The PDK used here is ASAP7 with modified .lib files: the timing, capacitance and power values were changed, while the .lef, .gds and wire RC files are unchanged. All results below are for the modified .lib, and differ from what the original PDK gives.

## src/rtl/morra_scoreboard.sv

```systemverilog
// Morra Cinese scoreboard: per-game round tallies, best-of-N match
// tracking and a PLAY-phase watchdog, fed by the game FSM's registered outputs.
module morra_scoreboard #(
  parameter int CNT_W       = 5,
  parameter int MATCH_GAMES = 3,
  parameter int TIMEOUT_CYC = 64
) (
  input  logic             clk,
  input  logic             rst,
  input  logic             START,
  input  logic             MATCH_CLR,
  input  logic [1:0]       ROUND,
  input  logic [1:0]       GAME,
  output logic [CNT_W-1:0] P1_ROUNDS,
  output logic [CNT_W-1:0] P2_ROUNDS,
  output logic [CNT_W-1:0] DRAWS,
  output logic [CNT_W-1:0] INVALIDS,
  output logic             GAME_DONE,
  output logic [1:0]       LAST_GAME,
  output logic [3:0]       P1_GAMES,
  output logic [3:0]       P2_GAMES,
  output logic [1:0]       MATCH,
  output logic             MATCH_DONE,
  output logic             TIMEOUT_ERR,
  output logic             BUSY
);

  localparam int WIN_TARGET = MATCH_GAMES / 2 + 1;
  localparam int WD_W       = $clog2(TIMEOUT_CYC);

  localparam logic [WD_W-1:0]  WD_LAST = WD_W'(TIMEOUT_CYC - 1);
  localparam logic [CNT_W-1:0] CNT_MAX = {CNT_W{1'b1}};
  localparam logic [3:0]       WIN_T   = 4'(WIN_TARGET);
  localparam logic [3:0]       MG_T    = 4'(MATCH_GAMES);

  localparam logic [1:0] S_IDLE = 2'd0;
  localparam logic [1:0] S_SKIP = 2'd1;
  localparam logic [1:0] S_PLAY = 2'd2;
  localparam logic [1:0] S_DONE = 2'd3;

  logic [1:0]       r_state;
  logic [WD_W-1:0]  r_wd;
  logic [CNT_W-1:0] r_p1r;
  logic [CNT_W-1:0] r_p2r;
  logic [CNT_W-1:0] r_drw;
  logic [CNT_W-1:0] r_inv;
  logic             r_gdone;
  logic [1:0]       r_last;
  logic [3:0]       r_p1g;
  logic [3:0]       r_p2g;
  logic [3:0]       r_gp;
  logic [1:0]       r_match;
  logic             r_mdone;
  logic             r_terr;
  logic             r_busy;

  logic [1:0]       w_state;
  logic [WD_W-1:0]  w_wd;
  logic [CNT_W-1:0] w_p1r;
  logic [CNT_W-1:0] w_p2r;
  logic [CNT_W-1:0] w_drw;
  logic [CNT_W-1:0] w_inv;
  logic             w_gdone;
  logic [1:0]       w_last;
  logic [3:0]       w_p1g;
  logic [3:0]       w_p2g;
  logic [3:0]       w_gp;
  logic [1:0]       w_match;
  logic             w_mdone;
  logic             w_terr;
  logic             w_busy;

  logic [3:0]       w_p1g_inc;
  logic [3:0]       w_p2g_inc;
  logic [3:0]       w_gp_inc;
  logic             w_mend;
  logic [1:0]       w_mres;

  function automatic logic [CNT_W-1:0] sat_inc(
    input logic [CNT_W-1:0] v
  );
    return (v == CNT_MAX) ? v : v + 1'b1;
  endfunction

  // Tally as it would look if the sampled GAME result were accepted
  assign w_p1g_inc = r_p1g + {3'b000, GAME == 2'b01};
  assign w_p2g_inc = r_p2g + {3'b000, GAME == 2'b10};
  assign w_gp_inc  = r_gp + 4'd1;

  assign w_mend = (w_p1g_inc >= WIN_T) ||
                  (w_p2g_inc >= WIN_T) ||
                  (w_gp_inc >= MG_T);

  always_comb begin
    w_mres = 2'b11;
    if (w_p1g_inc > w_p2g_inc) begin
      w_mres = 2'b01;
    end else if (w_p2g_inc > w_p1g_inc) begin
      w_mres = 2'b10;
    end
  end

  always_comb begin
    w_state = r_state;
    w_wd    = r_wd;
    w_p1r   = r_p1r;
    w_p2r   = r_p2r;
    w_drw   = r_drw;
    w_inv   = r_inv;
    w_gdone = 1'b0;
    w_last  = r_last;
    w_p1g   = r_p1g;
    w_p2g   = r_p2g;
    w_gp    = r_gp;
    w_match = r_match;
    w_mdone = r_mdone;
    w_terr  = r_terr;

    if (START) begin
      w_state = S_SKIP;
      w_p1r   = '0;
      w_p2r   = '0;
      w_drw   = '0;
      w_inv   = '0;
      w_last  = 2'b00;
      w_terr  = 1'b0;
      if (r_mdone) begin
        w_p1g   = 4'd0;
        w_p2g   = 4'd0;
        w_gp    = 4'd0;
        w_match = 2'b00;
        w_mdone = 1'b0;
      end
    end else begin
      unique case (r_state)
        S_SKIP: begin
          w_state = S_PLAY;
          w_wd    = '0;
        end
        S_PLAY: begin
          if (GAME == 2'b00) begin
            unique case (ROUND)
              2'b01:   w_p1r = sat_inc(r_p1r);
              2'b10:   w_p2r = sat_inc(r_p2r);
              2'b11:   w_drw = sat_inc(r_drw);
              default: w_inv = sat_inc(r_inv);
            endcase
            if (r_wd == WD_LAST) begin
              w_terr  = 1'b1;
              w_state = S_IDLE;
            end else begin
              w_wd = r_wd + 1'b1;
            end
          end else begin
            w_last  = GAME;
            w_gdone = 1'b1;
            w_state = S_DONE;
            w_p1g   = w_p1g_inc;
            w_p2g   = w_p2g_inc;
            w_gp    = w_gp_inc;
            if (w_mend) begin
              w_mdone = 1'b1;
              w_match = w_mres;
            end
          end
        end
        S_IDLE: ;
        S_DONE: ;
      endcase
    end

    // Clearing the match overrides any tally update taken this cycle
    if (MATCH_CLR) begin
      w_p1g   = 4'd0;
      w_p2g   = 4'd0;
      w_gp    = 4'd0;
      w_match = 2'b00;
      w_mdone = 1'b0;
    end

    w_busy = (w_state == S_SKIP) || (w_state == S_PLAY);
  end

  always_ff @(posedge clk) begin
    if (rst) begin
      r_state <= S_IDLE;
      r_wd    <= '0;
      r_p1r   <= '0;
      r_p2r   <= '0;
      r_drw   <= '0;
      r_inv   <= '0;
      r_gdone <= 1'b0;
      r_last  <= 2'b00;
      r_p1g   <= 4'd0;
      r_p2g   <= 4'd0;
      r_gp    <= 4'd0;
      r_match <= 2'b00;
      r_mdone <= 1'b0;
      r_terr  <= 1'b0;
      r_busy  <= 1'b0;
    end else begin
      r_state <= w_state;
      r_wd    <= w_wd;
      r_p1r   <= w_p1r;
      r_p2r   <= w_p2r;
      r_drw   <= w_drw;
      r_inv   <= w_inv;
      r_gdone <= w_gdone;
      r_last  <= w_last;
      r_p1g   <= w_p1g;
      r_p2g   <= w_p2g;
      r_gp    <= w_gp;
      r_match <= w_match;
      r_mdone <= w_mdone;
      r_terr  <= w_terr;
      r_busy  <= w_busy;
    end
  end

  assign P1_ROUNDS   = r_p1r;
  assign P2_ROUNDS   = r_p2r;
  assign DRAWS       = r_drw;
  assign INVALIDS    = r_inv;
  assign GAME_DONE   = r_gdone;
  assign LAST_GAME   = r_last;
  assign P1_GAMES    = r_p1g;
  assign P2_GAMES    = r_p2g;
  assign MATCH       = r_match;
  assign MATCH_DONE  = r_mdone;
  assign TIMEOUT_ERR = r_terr;
  assign BUSY        = r_busy;

endmodule
```

## config.mk

```make
export PLATFORM = asap7
export DESIGN_NAME = morra_scoreboard
export DESIGN_NICKNAME = d
export VERILOG_FILES = /design/src/rtl/morra_scoreboard.sv
export SDC_FILE = /design/constraint.sdc
export NUM_CORES = 1
export LEC_CHECK = 0
export ABC_AREA = 1
export BUFFER_PORTS_ARGS = -buffer_cell BUFx4_ASAP7_75t_R
export CORE_ASPECT_RATIO = 0.8
export CORE_MARGIN = 1.2
export CORE_UTILIZATION = 50
export CORNER = TC
export CTS_BUF_LIST = BUFx4_ASAP7_75t_R BUFx8_ASAP7_75t_R
export CTS_CLUSTER_DIAMETER = 25
export DETAILED_ROUTE_END_ITERATION = 8
export PLACE_DENSITY = 0.72
export SKIP_CTS_REPAIR_TIMING = 1
export SLEW_MARGIN = 20
export SYNTH_ARGS = -nofsm -noshare
export SYNTH_HDL_FRONTEND = slang
export SYNTH_SLANG_ARGS = --single-unit
export TC_NLDM_LIB_FILES = /design/modified/asap7sc7p5t_AO_RVT_TT_nldm_211120.lib /design/modified/asap7sc7p5t_INVBUF_RVT_TT_nldm_220122.lib /design/modified/asap7sc7p5t_OA_RVT_TT_nldm_211120.lib /design/modified/asap7sc7p5t_SIMPLE_RVT_TT_nldm_211120.lib /design/modified/asap7sc7p5t_SEQ_RVT_TT_nldm_220123.lib
```

## constraint.sdc

```tcl
# times in ps, capacitances in fF
create_clock -name clk -period 500 [get_ports clk]
set_clock_uncertainty 15 [all_clocks]
set_input_delay 75 -clock clk [delete_from_list [all_inputs] [get_ports clk]]
set_output_delay 75 -clock clk [all_outputs]
set_load 2 [all_outputs]
```

## asap7_excerpts/config.mk

```make
# From asap7/config.mk (excerpt)
# A value set with ?= is a default, which the design's own settings replace.
export DONT_USE_CELLS          = *x1p*_ASAP7* *xp*_ASAP7*
export DONT_USE_CELLS          += SDF* ICG*
export MIN_ROUTING_LAYER       ?= M2
export MIN_CLK_ROUTING_LAYER   ?= M4
export MAX_ROUTING_LAYER       ?= M7
```

## asap7_excerpts/tech.lef

```lef
# From asap7/lef/asap7_tech_1x_201209.lef (excerpt)
LAYER M2
  TYPE ROUTING ;
  DIRECTION HORIZONTAL ;
  WIDTH 0.018 ;
  PITCH 0.045 0.036 ;
END M2
LAYER M3
  TYPE ROUTING ;
  DIRECTION VERTICAL ;
  PITCH 0.036 ;
  WIDTH 0.018 ;
END M3
LAYER M4
  TYPE ROUTING ;
  DIRECTION HORIZONTAL ;
  PITCH 0.048 ;
  WIDTH 0.024 ;
END M4
LAYER M5
  TYPE ROUTING ;
  DIRECTION VERTICAL ;
  PITCH 0.048 ;
  WIDTH 0.024 ;
END M5
LAYER M6
  TYPE ROUTING ;
  DIRECTION HORIZONTAL ;
  PITCH 0.064 ;
  WIDTH 0.032 ;
END M6
LAYER M7
  TYPE ROUTING ;
  DIRECTION VERTICAL ;
  PITCH 0.064 ;
  WIDTH 0.032 ;
  TYPE ROUTING ;
  DIRECTION VERTICAL ;
END M7
# From asap7/lef/asap7sc7p5t_28_R_1x_220121a.lef (excerpt)
SITE asap7sc7p5t
  CLASS CORE ;
  SIZE 0.054 BY 0.270 ;
END asap7sc7p5t
```

## asap7_excerpts/setRC.tcl

```tcl
# From asap7/setRC.tcl (excerpt)
# kohm/um and fF/um, for estimates until the routed wires are extracted.
set_layer_rc -layer M2 -resistance 4.62311E-02 -capacitance 1.84542E-01
set_layer_rc -layer M3 -resistance 3.63251E-02 -capacitance 1.53955E-01
set_layer_rc -layer M4 -resistance 2.03083E-02 -capacitance 1.89434E-01
set_layer_rc -layer M5 -resistance 1.93005E-02 -capacitance 1.71593E-01
set_layer_rc -layer M6 -resistance 1.18619E-02 -capacitance 1.76146E-01
set_layer_rc -layer M7 -resistance 1.25311E-02 -capacitance 1.47030E-01
set_wire_rc -signal -resistance 3.23151E-02 -capacitance 1.73323E-01
set_wire_rc -clock -resistance 5.13971E-02 -capacitance 1.44549E-01
```

## asap7_excerpts/modified/cells.lib

```liberty
/* modified .lib: these are not the original PDK's values */
/* An excerpt, not the whole library; the values are the modified ones that the flow read. It holds,
   for a selection of cell families, the type with the most total area after synthesis. Some cells
   of the worst setup path after layout are included. Delay tables are given for some arcs of that
   path, cut to the rows and columns near its slews and loads. The other tables are samples, cut to
   their first index points. All files have the units and conditions of the first. Other cells,
   attributes and tables are omitted. */
/* /design/modified/asap7sc7p5t_AO_RVT_TT_nldm_211120.lib (modified) */
library (asap7sc7p5t_AO_RVT_TT_nldm_211120) {
  delay_model : table_lookup;
  capacitive_load_unit (1,ff);
  leakage_power_unit : "1pW";
  time_unit : "1ps";
  voltage_unit : "1V";
  nom_voltage : 0.7;
  lu_table_template (delay_template_7x7_x1) {
    variable_1 : input_net_transition;
    variable_2 : total_output_net_capacitance;
  }
  cell (AOI211x1_ASAP7_75t_R) {
    area : 0.17496;
    leakage_power () {
      value : 166.257;
    }
    pin (Y) {
      direction : output;
      function : "(!A1 * !B * !C) + (!A2 * !B * !C)";
      timing () {
        related_pin : "A1";
        timing_sense : negative_unate;
        timing_type : combinational;
        cell_rise (delay_template_7x7_x1) {
          index_1 ("5, 10");
          index_2 ("0.72, 1.44");
          values ( \
            "10.0967, 13.2859", \
            "11.087, 14.2847" \
          );
        }
      }
    }
    pin (A1) {
      direction : input;
      capacitance : 0.829566;
      rise_capacitance : 0.821495;
      fall_capacitance : 0.829566;
    }
    pin (A2) {
      direction : input;
      capacitance : 0.914109;
      rise_capacitance : 0.898167;
      fall_capacitance : 0.914109;
    }
    pin (B) {
      direction : input;
      capacitance : 0.889479;
      rise_capacitance : 0.875633;
      fall_capacitance : 0.889479;
    }
    pin (C) {
      direction : input;
      capacitance : 0.973832;
      rise_capacitance : 0.973832;
      fall_capacitance : 0.973145;
    }
  }
}
/* /design/modified/asap7sc7p5t_INVBUF_RVT_TT_nldm_220122.lib (modified) */
library (asap7sc7p5t_INVBUF_RVT_TT_nldm_211120) {
  lu_table_template (delay_template_7x7_x1) {
    variable_1 : input_net_transition;
    variable_2 : total_output_net_capacitance;
  }
  power_lut_template (power_template_7x7_x1) {
    variable_1 : input_transition_time;
    variable_2 : total_output_net_capacitance;
  }
  cell (BUFx6f_ASAP7_75t_R) {
    area : 0.1458;
    leakage_power () {
      value : 372.438;
    }
    pin (Y) {
      direction : output;
      function : "A";
      timing () {
        related_pin : "A";
        timing_sense : positive_unate;
        timing_type : combinational;
        cell_rise (delay_template_7x7_x1) {
          index_1 ("5, 10, 20");
          index_2 ("2.88, 5.76");
          values ( \
            "12.4856, 14.5438", \
            "13.9569, 16.0109", \
            "16.7667, 18.8124" \
          );
        }
      }
    }
    pin (A) {
      direction : input;
      capacitance : 1.2149;
      rise_capacitance : 1.21371;
      fall_capacitance : 1.2149;
    }
  }
  cell (INVx1_ASAP7_75t_R) {
    area : 0.04374;
    leakage_power () {
      value : 46.5545;
    }
    pin (Y) {
      direction : output;
      function : "!A";
      internal_power () {
        related_pin : "A";
        rise_power (power_template_7x7_x1) {
          index_1 ("5, 10");
          index_2 ("0.72, 1.44");
          values ( \
            "0.125223, 0.1285", \
            "0.119724, 0.122815" \
          );
        }
      }
    }
    pin (A) {
      direction : input;
      capacitance : 0.694319;
      rise_capacitance : 0.694319;
      fall_capacitance : 0.694005;
    }
  }
  cell (INVx2_ASAP7_75t_R) {
    area : 0.05832;
    pin (Y) {
      direction : output;
      function : "!A";
      timing () {
        related_pin : "A";
        timing_sense : negative_unate;
        timing_type : combinational;
        cell_rise (delay_template_7x7_x1) {
          index_1 ("10, 20");
          index_2 ("2.88, 5.76, 11.52, 23.04");
          values ( \
            "8.94992, 13.5526, 22.6974, 40.8711", \
            "11.8554, 16.6244, 25.6903, 43.8188" \
          );
        }
      }
    }
    pin (A) {
      direction : input;
      capacitance : 1.33595;
      rise_capacitance : 1.33595;
      fall_capacitance : 1.3346;
    }
  }
  cell (INVx4_ASAP7_75t_R) {
    area : 0.08748;
    pin (Y) {
      direction : output;
      function : "!A";
      timing () {
        related_pin : "A";
        timing_sense : negative_unate;
        timing_type : combinational;
        cell_rise (delay_template_7x7_x1) {
          index_1 ("20, 40, 80");
          index_2 ("2.88, 5.76, 11.52");
          values ( \
            "8.91328, 11.9597, 16.77", \
            "11.9713, 16.1652, 22.4229", \
            "16.1063, 21.8542, 30.5885" \
          );
        }
      }
    }
    pin (A) {
      direction : input;
      capacitance : 2.61682;
      rise_capacitance : 2.61643;
      fall_capacitance : 2.61682;
    }
  }
}
/* /design/modified/asap7sc7p5t_OA_RVT_TT_nldm_211120.lib (modified) */
library (asap7sc7p5t_OA_RVT_TT_nldm_211120) {
  lu_table_template (delay_template_7x7_x1) {
    variable_1 : input_net_transition;
    variable_2 : total_output_net_capacitance;
  }
  cell (OA21x2_ASAP7_75t_R) {
    area : 0.10206;
    leakage_power () {
      value : 179.6;
    }
    pin (Y) {
      direction : output;
      function : "(A1 * B) + (A2 * B)";
      timing () {
        related_pin : "A1";
        timing_sense : positive_unate;
        timing_type : combinational;
        cell_rise (delay_template_7x7_x1) {
          index_1 ("40, 80");
          index_2 ("1.44, 2.88");
          values ( \
            "40.8469, 45.654", \
            "50.8193, 55.7557" \
          );
        }
      }
    }
    pin (A1) {
      direction : input;
      capacitance : 0.565778;
      rise_capacitance : 0.558088;
      fall_capacitance : 0.565778;
    }
    pin (A2) {
      direction : input;
      capacitance : 0.596589;
      rise_capacitance : 0.595602;
      fall_capacitance : 0.596589;
    }
    pin (B) {
      direction : input;
      capacitance : 0.584107;
      rise_capacitance : 0.584107;
      fall_capacitance : 0.576413;
    }
  }
}
/* /design/modified/asap7sc7p5t_SIMPLE_RVT_TT_nldm_211120.lib (modified) */
library (asap7sc7p5t_SIMPLE_RVT_TT_nldm_211120) {
  lu_table_template (delay_template_7x7_x1) {
    variable_1 : input_net_transition;
    variable_2 : total_output_net_capacitance;
  }
  power_lut_template (power_template_7x7_x1) {
    variable_1 : input_transition_time;
    variable_2 : total_output_net_capacitance;
  }
  cell (AND2x4_ASAP7_75t_R) {
    area : 0.1458;
    pin (Y) {
      direction : output;
      function : "(A * B)";
      timing () {
        related_pin : "A";
        timing_sense : positive_unate;
        timing_type : combinational;
        cell_fall (delay_template_7x7_x1) {
          index_1 ("40, 80, 160");
          index_2 ("5.76, 11.52");
          values ( \
            "30.7484, 35.5101", \
            "39.5113, 44.4497", \
            "51.9564, 57.1924" \
          );
        }
      }
      timing () {
        related_pin : "B";
        timing_sense : positive_unate;
        timing_type : combinational;
        cell_fall (delay_template_7x7_x1) {
          index_1 ("10, 20, 40, 80");
          index_2 ("5.76, 11.52");
          values ( \
            "20.4865, 25.1702", \
            "23.7132, 28.2662", \
            "29.3993, 34.1377", \
            "37.4815, 42.3906" \
          );
        }
      }
    }
    pin (A) {
      direction : input;
      capacitance : 1.32967;
      rise_capacitance : 1.32967;
      fall_capacitance : 1.30018;
    }
    pin (B) {
      direction : input;
      capacitance : 1.28234;
      rise_capacitance : 1.28109;
      fall_capacitance : 1.28234;
    }
  }
  cell (AND3x1_ASAP7_75t_R) {
    area : 0.08748;
    leakage_power () {
      value : 98.7448;
    }
    pin (Y) {
      direction : output;
      function : "(A * B * C)";
      internal_power () {
        related_pin : "C";
        rise_power (power_template_7x7_x1) {
          index_1 ("5, 10, 20");
          index_2 ("0.72, 1.44, 2.88");
          values ( \
            "0.0951883, 0.0993406, 0.103803", \
            "0.0920581, 0.0960201, 0.10051", \
            "0.0874434, 0.0910381, 0.0932683" \
          );
        }
      }
    }
    pin (A) {
      direction : input;
      capacitance : 0.766682;
      rise_capacitance : 0.765833;
      fall_capacitance : 0.766682;
    }
    pin (B) {
      direction : input;
      capacitance : 0.71892;
      rise_capacitance : 0.71892;
      fall_capacitance : 0.703431;
    }
    pin (C) {
      direction : input;
      capacitance : 0.717977;
      rise_capacitance : 0.717977;
      fall_capacitance : 0.70106;
    }
  }
  cell (MAJx2_ASAP7_75t_R) {
    area : 0.13122;
    leakage_power () {
      value : 200.574;
    }
    pin (Y) {
      direction : output;
      function : "(A * B) + (A * C) + (B * C)";
      timing () {
        related_pin : "A";
        timing_sense : positive_unate;
        timing_type : combinational;
        cell_rise (delay_template_7x7_x1) {
          index_1 ("5, 10");
          index_2 ("1.44, 2.88, 5.76");
          values ( \
            "19.8439, 23.3652, 29.344", \
            "21.1947, 24.709, 30.6875" \
          );
        }
      }
    }
    pin (A) {
      direction : input;
      capacitance : 0.752999;
      rise_capacitance : 0.75254;
      fall_capacitance : 0.752999;
    }
    pin (B) {
      direction : input;
      capacitance : 1.42091;
      rise_capacitance : 1.40965;
      fall_capacitance : 1.42091;
    }
    pin (C) {
      direction : input;
      capacitance : 1.20835;
      rise_capacitance : 1.20835;
      fall_capacitance : 1.2073;
    }
  }
  cell (NAND2x1_ASAP7_75t_R) {
    area : 0.08748;
    leakage_power () {
      value : 175.172;
    }
    pin (Y) {
      direction : output;
      function : "(!A) + (!B)";
      timing () {
        related_pin : "A";
        timing_sense : negative_unate;
        timing_type : combinational;
        cell_rise (delay_template_7x7_x1) {
          index_1 ("5, 10");
          index_2 ("0.72, 1.44");
          values ( \
            "10.7922, 13.875", \
            "12.5762, 15.7602" \
          );
        }
      }
    }
    pin (A) {
      direction : input;
      capacitance : 1.42586;
      rise_capacitance : 1.42586;
      fall_capacitance : 1.37372;
    }
    pin (B) {
      direction : input;
      capacitance : 1.42608;
      rise_capacitance : 1.42393;
      fall_capacitance : 1.42608;
    }
  }
  cell (NOR2x1_ASAP7_75t_R) {
    area : 0.08748;
    leakage_power () {
      value : 148.534;
    }
    pin (Y) {
      direction : output;
      function : "(!A * !B)";
    }
    pin (A) {
      direction : input;
      capacitance : 1.472;
      rise_capacitance : 1.4167;
      fall_capacitance : 1.472;
    }
    pin (B) {
      direction : input;
      capacitance : 1.49525;
      rise_capacitance : 1.49525;
      fall_capacitance : 1.49162;
    }
  }
  cell (NOR2x2_ASAP7_75t_R) {
    area : 0.1458;
    pin (Y) {
      direction : output;
      function : "(!A * !B)";
      timing () {
        related_pin : "B";
        timing_sense : negative_unate;
        timing_type : combinational;
        cell_fall (delay_template_7x7_x1) {
          index_1 ("10, 20, 40");
          index_2 ("2.88, 5.76, 11.52");
          values ( \
            "13.6066, 19.3055, 30.3981", \
            "17.4856, 23.4194, 34.4426", \
            "23.0976, 30.8211, 42.8308" \
          );
        }
      }
    }
    pin (A) {
      direction : input;
      capacitance : 2.83826;
      rise_capacitance : 2.73808;
      fall_capacitance : 2.83826;
    }
    pin (B) {
      direction : input;
      capacitance : 3.01472;
      rise_capacitance : 3.01472;
      fall_capacitance : 3.00397;
    }
  }
  cell (OR3x1_ASAP7_75t_R) {
    area : 0.08748;
    leakage_power () {
      value : 107.677;
    }
    pin (Y) {
      direction : output;
      function : "(A) + (B) + (C)";
      timing () {
        related_pin : "A";
        timing_sense : positive_unate;
        timing_type : combinational;
        cell_rise (delay_template_7x7_x1) {
          index_1 ("5, 10, 20");
          index_2 ("0.72, 1.44, 2.88");
          values ( \
            "13.1717, 16.2013, 21.9589", \
            "14.8306, 17.8546, 23.6212", \
            "17.6768, 20.7081, 26.4811" \
          );
        }
      }
    }
    pin (A) {
      direction : input;
      capacitance : 0.816282;
      rise_capacitance : 0.816282;
      fall_capacitance : 0.813389;
    }
    pin (B) {
      direction : input;
      capacitance : 0.763226;
      rise_capacitance : 0.747605;
      fall_capacitance : 0.763226;
    }
    pin (C) {
      direction : input;
      capacitance : 0.76362;
      rise_capacitance : 0.746543;
      fall_capacitance : 0.76362;
    }
  }
  cell (XOR2x2_ASAP7_75t_R) {
    area : 0.16038;
    leakage_power () {
      value : 294.333;
    }
    pin (Y) {
      direction : output;
      function : "(A * !B) + (!A * B)";
      timing () {
        related_pin : "A";
        timing_sense : positive_unate;
        timing_type : combinational;
        when : "!B";
        cell_rise (delay_template_7x7_x1) {
          index_1 ("5, 10, 20");
          index_2 ("1.44, 2.88");
          values ( \
            "23.5173, 27.5057", \
            "24.7488, 28.7345", \
            "27.0324, 30.9995" \
          );
        }
      }
    }
    pin (A) {
      direction : input;
      capacitance : 0.985296;
      rise_capacitance : 0.897887;
      fall_capacitance : 0.985296;
    }
    pin (B) {
      direction : input;
      capacitance : 1.04007;
      rise_capacitance : 1.04007;
      fall_capacitance : 1.03184;
    }
  }
}
/* /design/modified/asap7sc7p5t_SEQ_RVT_TT_nldm_220123.lib (modified) */
library (asap7sc7p5t_SEQ_RVT_TT_nldm_220123) {
  lu_table_template (delay_template_7x7) {
    variable_1 : input_net_transition;
    variable_2 : total_output_net_capacitance;
  }
  power_lut_template (passive_power_template_7x1) {
    variable_1 : input_transition_time;
  }
  cell (DFFHQNx1_ASAP7_75t_R) {
    area : 0.2916;
    leakage_power () {
      value : 282.577;
    }
    pin (QN) {
      direction : output;
      function : "IQN";
      timing () {
        related_pin : "CLK";
        timing_sense : non_unate;
        timing_type : rising_edge;
        cell_fall (delay_template_7x7) {
          index_1 ("10, 20, 40");
          index_2 ("5.76, 11.52, 23.04");
          values ( \
            "51.1769, 65.6154, 92.3342", \
            "53.4689, 67.9125, 94.6267", \
            "57.4098, 71.8641, 98.5712" \
          );
        }
      }
    }
    pin (CLK) {
      direction : input;
      capacitance : 0.631399;
      rise_capacitance : 0.631041;
      fall_capacitance : 0.631399;
      internal_power () {
        when : "(!D * !QN)";
        fall_power (passive_power_template_7x1) {
          index_1 ("5, 10, 20");
          values ( \
            "0.585314, 0.581813, 0.575796" \
          );
        }
      }
    }
    pin (D) {
      direction : input;
      capacitance : 0.743233;
      rise_capacitance : 0.743233;
      fall_capacitance : 0.739089;
    }
    ff (IQN,IQNN) {
      clocked_on : "CLK";
      next_state : "!D";
    }
  }
}
```

# results with the modified .lib
Yosys cells after proc, flatten, opt, wreduce, memory -nomap -nowiden
Cells that the tools add are included.

Logic and storage cells: 101. Memories: 0. Memory bits (read-only): 0. Input bits: 8. Latch bits: 0. Register bits: 48. RAM bits: 0.

Shifts and indexed selects: 0. Magnitude comparators: 5. Reductions and logical operators: 22. Eq/ne operators: 18. Divide/modulo/power cells: 0. Bitwise gates (word level): 8. Muxes and demuxes: 25. $mul: 0. Add/sub/neg operators: 8.

Operators by type and width (count): 4-bit 2-to-1 mux (10); 4-bit AND reduction (6); 5-bit by 1-bit adder with 5-bit output (second input constant) (4); 5-bit == test (second input constant) (4); 2-bit 2-to-1 mux (9); 4-bit by 2-bit greater-or-equal comparator with 1-bit output (second input constant) (3); 6-bit 2-to-1 mux (2); 6-bit case mux with 2 select lines (1); 2-bit == test (second input constant) (5); 3-bit AND reduction (3); 3-bit OR reduction (3); 4-bit by 1-bit adder with 4-bit output (2); 2-bit by 1-bit == test with 1-bit output (second input constant) (4); 4-bit > comparator (2); 1-bit NOT (8); 6-bit by 1-bit adder with 6-bit output (second input constant) (1); 6-bit == test (second input constant) (1); 2-bit != test (second input constant) (3); 2-bit nonzero test (3); 4-bit by 1-bit adder with 4-bit output (second input constant) (1); 2-bit case mux with 2 select lines (1); 2-bit OR reduction (2); 1-bit logical OR (3); 2-bit zero test (1); 3 further kinds (4).

Depth between registers and ports, before layout
Word-level depth: 9. Mapped depth: 12.

Worst setup path after synthesis
Ideal clock, no wire load.

Path kind: in2reg. Start point: in GAME[0]. End point: reg r_p2r[2] (netlist: P2_ROUNDS[2]). Path buffers: 1. Required time: 470.7 ps. Slack: 215.1 ps. Data arrival time: 255.6 ps. Cell stages on the path: 7. Path through: BUFx6f NOR2x2 AND2x4 AND3x4 OA21x2 AND3x2 OA21x2.

Longest elaborated chain between the ends: 2.

RTL lines: start: declaration (RTL line 13) `input logic [1:0] GAME,`; 2-bit zero test (RTL line 141) `if (GAME == 2'b00) begin`; 4-bit AND reduction (no source line); end signal: assignment (RTL line 205) `r_p2r <= w_p2r;`; end: declaration (RTL line 44) `logic [CNT_W-1:0] r_p2r;`.

Every way passes these cells. A chain may end at the register's enable or synchronous reset.

Worst setup path in the final report
Start point: reg r_state[0]. End point: reg r_gp[3].

Longest elaborated chain between the ends: 3.

RTL lines: start: declaration (RTL line 41) `logic [1:0] r_state;`; start signal: assignment (RTL line 202) `r_state <= w_state;`; 2-bit == test (RTL line 135) `unique case (r_state)`; 2-bit nonzero test (no source line); 3-bit AND reduction (no source line); end signal: assignment (RTL line 212) `r_gp <= w_gp;`; end: declaration (RTL line 51) `logic [3:0] r_gp;`.

Every way passes these cells.

The excerpt's cells in the synthesized netlist
Instances and area: DFFHQNx1 (count 48, total area 13.997 um^2); INVx1 (count 63, total area 2.756 um^2); AND3x1 (count 25, total area 2.187 um^2); AOI211x1 (count 12, total area 2.100 um^2); NAND2x1 (count 22, total area 1.925 um^2); NOR2x1 (count 19, total area 1.662 um^2); OA21x2 (count 15, total area 1.531 um^2); XOR2x2 (count 7, total area 1.123 um^2); AND2x4 (count 5, total area 0.729 um^2); BUFx6f (count 4, total area 0.583 um^2); NOR2x2 (count 3, total area 0.437 um^2); OR3x1 (count 5, total area 0.437 um^2); INVx2 (count 7, total area 0.408 um^2); MAJx2 (count 2, total area 0.262 um^2); INVx4 (count 1, total area 0.087 um^2); other types (15) (count 92, total area 10.119 um^2); total (count 330, total area 40.343 um^2).

Slew, load and delay along the final worst setup path
Loads are pin plus wire capacitance. Wire resistance can move a delay away from a plain table lookup.

Path kind: reg2reg. Clock arrival at the launching flip-flop: 50.6 ps.

Arc by arc: DFFHQNx1 (timing arc CLK->QN, edge in and out rise->fall, input wire delay 0.0 ps, input slew 28.3 ps, output load 6.97 fF, arc delay 57.9 ps, arrival at the output 108.5 ps); AND2x4 (timing arc A->Y, edge in and out fall->fall, input wire delay 0.4 ps, input slew 44.2 ps, output load 10.27 fF, arc delay 35.0 ps, arrival at the output 143.9 ps); INVx4 (timing arc A->Y, edge in and out fall->rise, input wire delay 0.8 ps, input slew 21.6 ps, output load 4.45 fF, arc delay 10.7 ps, arrival at the output 155.4 ps); NOR2x2 (timing arc B->Y, edge in and out rise->fall, input wire delay 0.3 ps, input slew 12.9 ps, output load 5.42 fF, arc delay 19.6 ps, arrival at the output 175.3 ps); AND2x4 (timing arc B->Y, edge in and out fall->fall, input wire delay 0.5 ps, input slew 33.1 ps, output load 6.67 fF, arc delay 27.9 ps, arrival at the output 203.7 ps); INVx2 (timing arc A->Y, edge in and out fall->rise, input wire delay 0.7 ps, input slew 15.3 ps, output load 10.87 fF, arc delay 22.9 ps, arrival at the output 227.3 ps); OA21x2 (timing arc A1->Y, edge in and out rise->rise, input wire delay 1.1 ps, input slew 41.7 ps, output load 1.28 fF, arc delay 40.7 ps, arrival at the output 269.0 ps); OA211x2 (timing arc A1->Y, edge in and out rise->rise, input wire delay 0.1 ps, input slew 17.3 ps, output load 0.88 fF, arc delay 36.5 ps, arrival at the output 305.6 ps).

Data arrival time: 305.6 ps. Required time: 527.0 ps. Slack: 221.4 ps.

# results with the modified .lib
==> impl_metrics.yaml <==
power:
  leakagePower_uw: 0.0566
  power.internal_uw: 148
  netSwitchingFraction: 0.287
  netSwitchingPower_uw: 59.9
  pwr-share-comb: 0.085
  pwr-share-clk: 0.352
  pwr_density_cell_mw_per_mm2: 4490
  p_seq_frac: 0.563
  ir_drop_uv: 1920
clock_tree:
  tritoncts: "done"
  clk_path_buf_depth: 2
  path_clk_slew_ps: 28
  cts_inserted_buffers: 5
  cts_sinks: 48
  clock_latency_ps: 51
  cts_root_buffer: "BUFx4"
  htree_levels: 2
timing:
  report.final.slew_viol_count: 0
  fmax_mhz: 3590
  relSlewSlack: 0.629
  fin_crit_sh: 0.557
  rsz0062_at_grt: "no"
  worst_slew_pin_slew_ps: 119
  tns_ps: 0
  fin_hold_ws_ps: 22.0
  min_period_ps: 279
  setup_violations: 0
  hold_viol_final: 0
global_route:
  grt-ovfl-total: 0
  grt_use_total: 0.0679
  grt_pass1_vias: 2591
  grt_pass1_wl_um: 1160
  grt_max_degree: 16
floorplanning:
  start_util: 0.516
  core_area_um2: 78.2
  ios: 44
  dieWidth_um: 12.4
  dieHeight_um: 10.4
  num_rows: 29
  dieArea_um2: 130
run:
  drv_cap: 0
setup_path:
  critPathKind: "flip-flop to flip-flop"
  cp_slowest_cell: "DFFHQNx1"
  critPathMaxStageDelay_ps: 58
  r2r_slack_ps: 221
  crit_fanout: 11
  r2r-start: "r_state[0]"
  cp_num_buf_inv: 2
  arrival_ps: 306
  critPathLaunchType: "flip-flop"
  cpMostUsedCell: "AND2x4"
  required_ps: 527
  end_kind: "flip-flop"
  r2r_end: "r_gp[3]"
  worst_r2r_path_depth: 7
  cp.depth: 7
  crit_chain: "AND2x4, INVx4, NOR2x2, AND2x4, INVx2, OA21x2, OA211x2"
  crit_family: "simple AND/OR/NAND/NOR gates"
yosys:
  synth_largest_area_cell: "DFFHQNx1"
  ys.flop_type: "DFFHQNx1"
  avgSynthCellArea_um2: 0.122
  synth_common_cells: "INVx1 (63), DFFHQNx1 (48), AND3x1 (25), AND2x2 (24), NAND2x1 (22)"
  synth_area_um2: 40.3
  synthCells: 330
  synthesis.nets: 338
  yosysTopAreaCellShare: 0.347
  ys_seq_elements: 48
  synthTopCellsByArea: "DFFHQNx1 (35%), INVx1 (6.8%), AND3x1 (5.4%)"
  ys_seq_area_frac: 0.347
  yosysMostFrequentCell: "INVx1"
  async_flop_share: 0
  yosys_warnings: 1
  ys_types: 30
final_layout:
  antenna_cells: 0
  drive_gt1_frac: 0.347
  final_area_um2: 46.4
  synthToLayoutAreaGrowth_pct: 15.1
  nNetsFinal: 379
outcome:
  status: "completed"
detailed_routing:
  vias_per_cell: 6.25
  routedWlPerCell_um: 1.60
  ant_nets: 0
  route.detailed.drc: 0
  first_pass_iters: 3
  drt_iter0_drc: 56
  wl_um: 689
  dr_total_vias: 2688
min_path:
  hold_start: "r_wd[5]"
  min_to: "r_wd[5]"
  hold_depth: 1
  min_path_type: "flip-flop to flip-flop"
placed_design:
  gp_congestion: 0.541
  portBuffers: 43
  dp_hpwl_um: 556
  place_area_um2: 45.5
==> cell usage in the layout, fill, tap and decap left out <==
cell / instances
OR3x1: 5
NAND2x2: 1
OA21x2: 15
INVx3: 1
AOI211x1: 12
AND3x2: 4
NAND2x1: 22
NOR2x2: 3
AOI221x1: 1
DFFHQNx1: 48
NAND3x1: 3
AO31x2: 2
AO32x1: 2
MAJx2: 2
NOR2x1: 19
AND2x2: 24
INVx4: 1
BUFx4: 48
AOI21x1: 17
AND3x1: 25
AO21x1: 19
AND2x4: 5
AO22x1: 2
AOI22x1: 2
INVx2: 8
INVx1: 63
XOR2x2: 7
CKINVDCx5p33: 1
OA211x2: 3
AND3x4: 4
OAI21x1: 3
==> metal layers <==
metal  GRT usage  wire, um  vias up
M7             0         0        -
M1             -         -     1139
M3         0.124       308       94
M4        0.0262        48       26
M5        0.0191        19        0
M6             0         0        0
M2         0.163       312     1429
==> cell families (layout without fill, tap and decap cells) <==
logic type / after synthesis / count (layout) / synth area share
buf+inv: 80 / 122 / 0.104
fa+ha+maj: 2 / 2 / 0.00651
compound gates: 78 / 78 / 0.234
simple gates: 115 / 115 / 0.281
xor+xnor: 7 / 7 / 0.0278
flops: 48 / 48 / 0.347
==> flip-flops by register name, summed over array words and instances (netlist names) <==
register     count
r_wd             6
DRAWS            5
INVALIDS         5
P1_ROUNDS        5
P2_ROUNDS        5
P1_GAMES         4
P2_GAMES         4
r_gp             4
LAST_GAME        2
MATCH            2
r_state          2
BUSY             1
GAME_DONE        1
MATCH_DONE       1
TIMEOUT_ERR      1
==> power by group through the flow <==
stage	logic (uW)	clock network [uW]	registers [uW]
6_report	17.6	73.4	117
5_1_grt	18.5	77.7	117
4_1_cts	17.7	74.3	117
3_5_place_dp	17.7	0	122
3_3_place_gp	17.6	0	122
2_1_floorplan	16.1	0	122
==> how the worst max path moves through the flow <==
stage                           from            to  slack [ps]
after global placement           rst  P1_ROUNDS[3]         179
after global routing      r_state[0]       r_gp[3]         214
after detailed placement         rst  P1_ROUNDS[3]         177
after floorplan              GAME[0]  P2_ROUNDS[2]         215
after CTS                 r_state[0]       r_gp[3]         223
final                     r_state[0]       r_gp[3]         221
==> worst reg2reg max path, delay by kind of cell (launching register included) <==
| family | cells | stage delay [ps] |
|---|---|---|
| AO/OA/AOI/OAI | 2 | 78 |
| buffers and inverters | 2 | 35 |
| flip-flops | 1 | 58 |
| AND/OR/NAND/NOR | 3 | 84 |
==> cell type report <==
type | count | area [um^2]
Timing Repair Buffer | 43 | 4.39
Sequential cell | 48 | 14.0
Clock inverter | 3 | 0.452
Clock buffer | 5 | 0.510
Multi-Input combinational cell | 202 | 22.1
Tap cell | 58 | 1.69
Fill cell | 435 | 31.8
Inverter | 71 | 3.25
==> stage by stage <==
| stage | std cells | utilization | setup WS (ps) | total power, uW |
|---|---|---|---|---|
| floorplan | 330 | - | 215 | 138 |
| finish | 430 | 0.594 | 221 | 208 |
| detailed placement | 422 | 0.581 | 177 | 140 |
| global placement | 422 | 0.581 | 179 | 140 |
| global route | 430 | 0.594 | 214 | 213 |
| CTS | 430 | 0.594 | 223 | 209 |
Power figures use the tool's default switching activity.
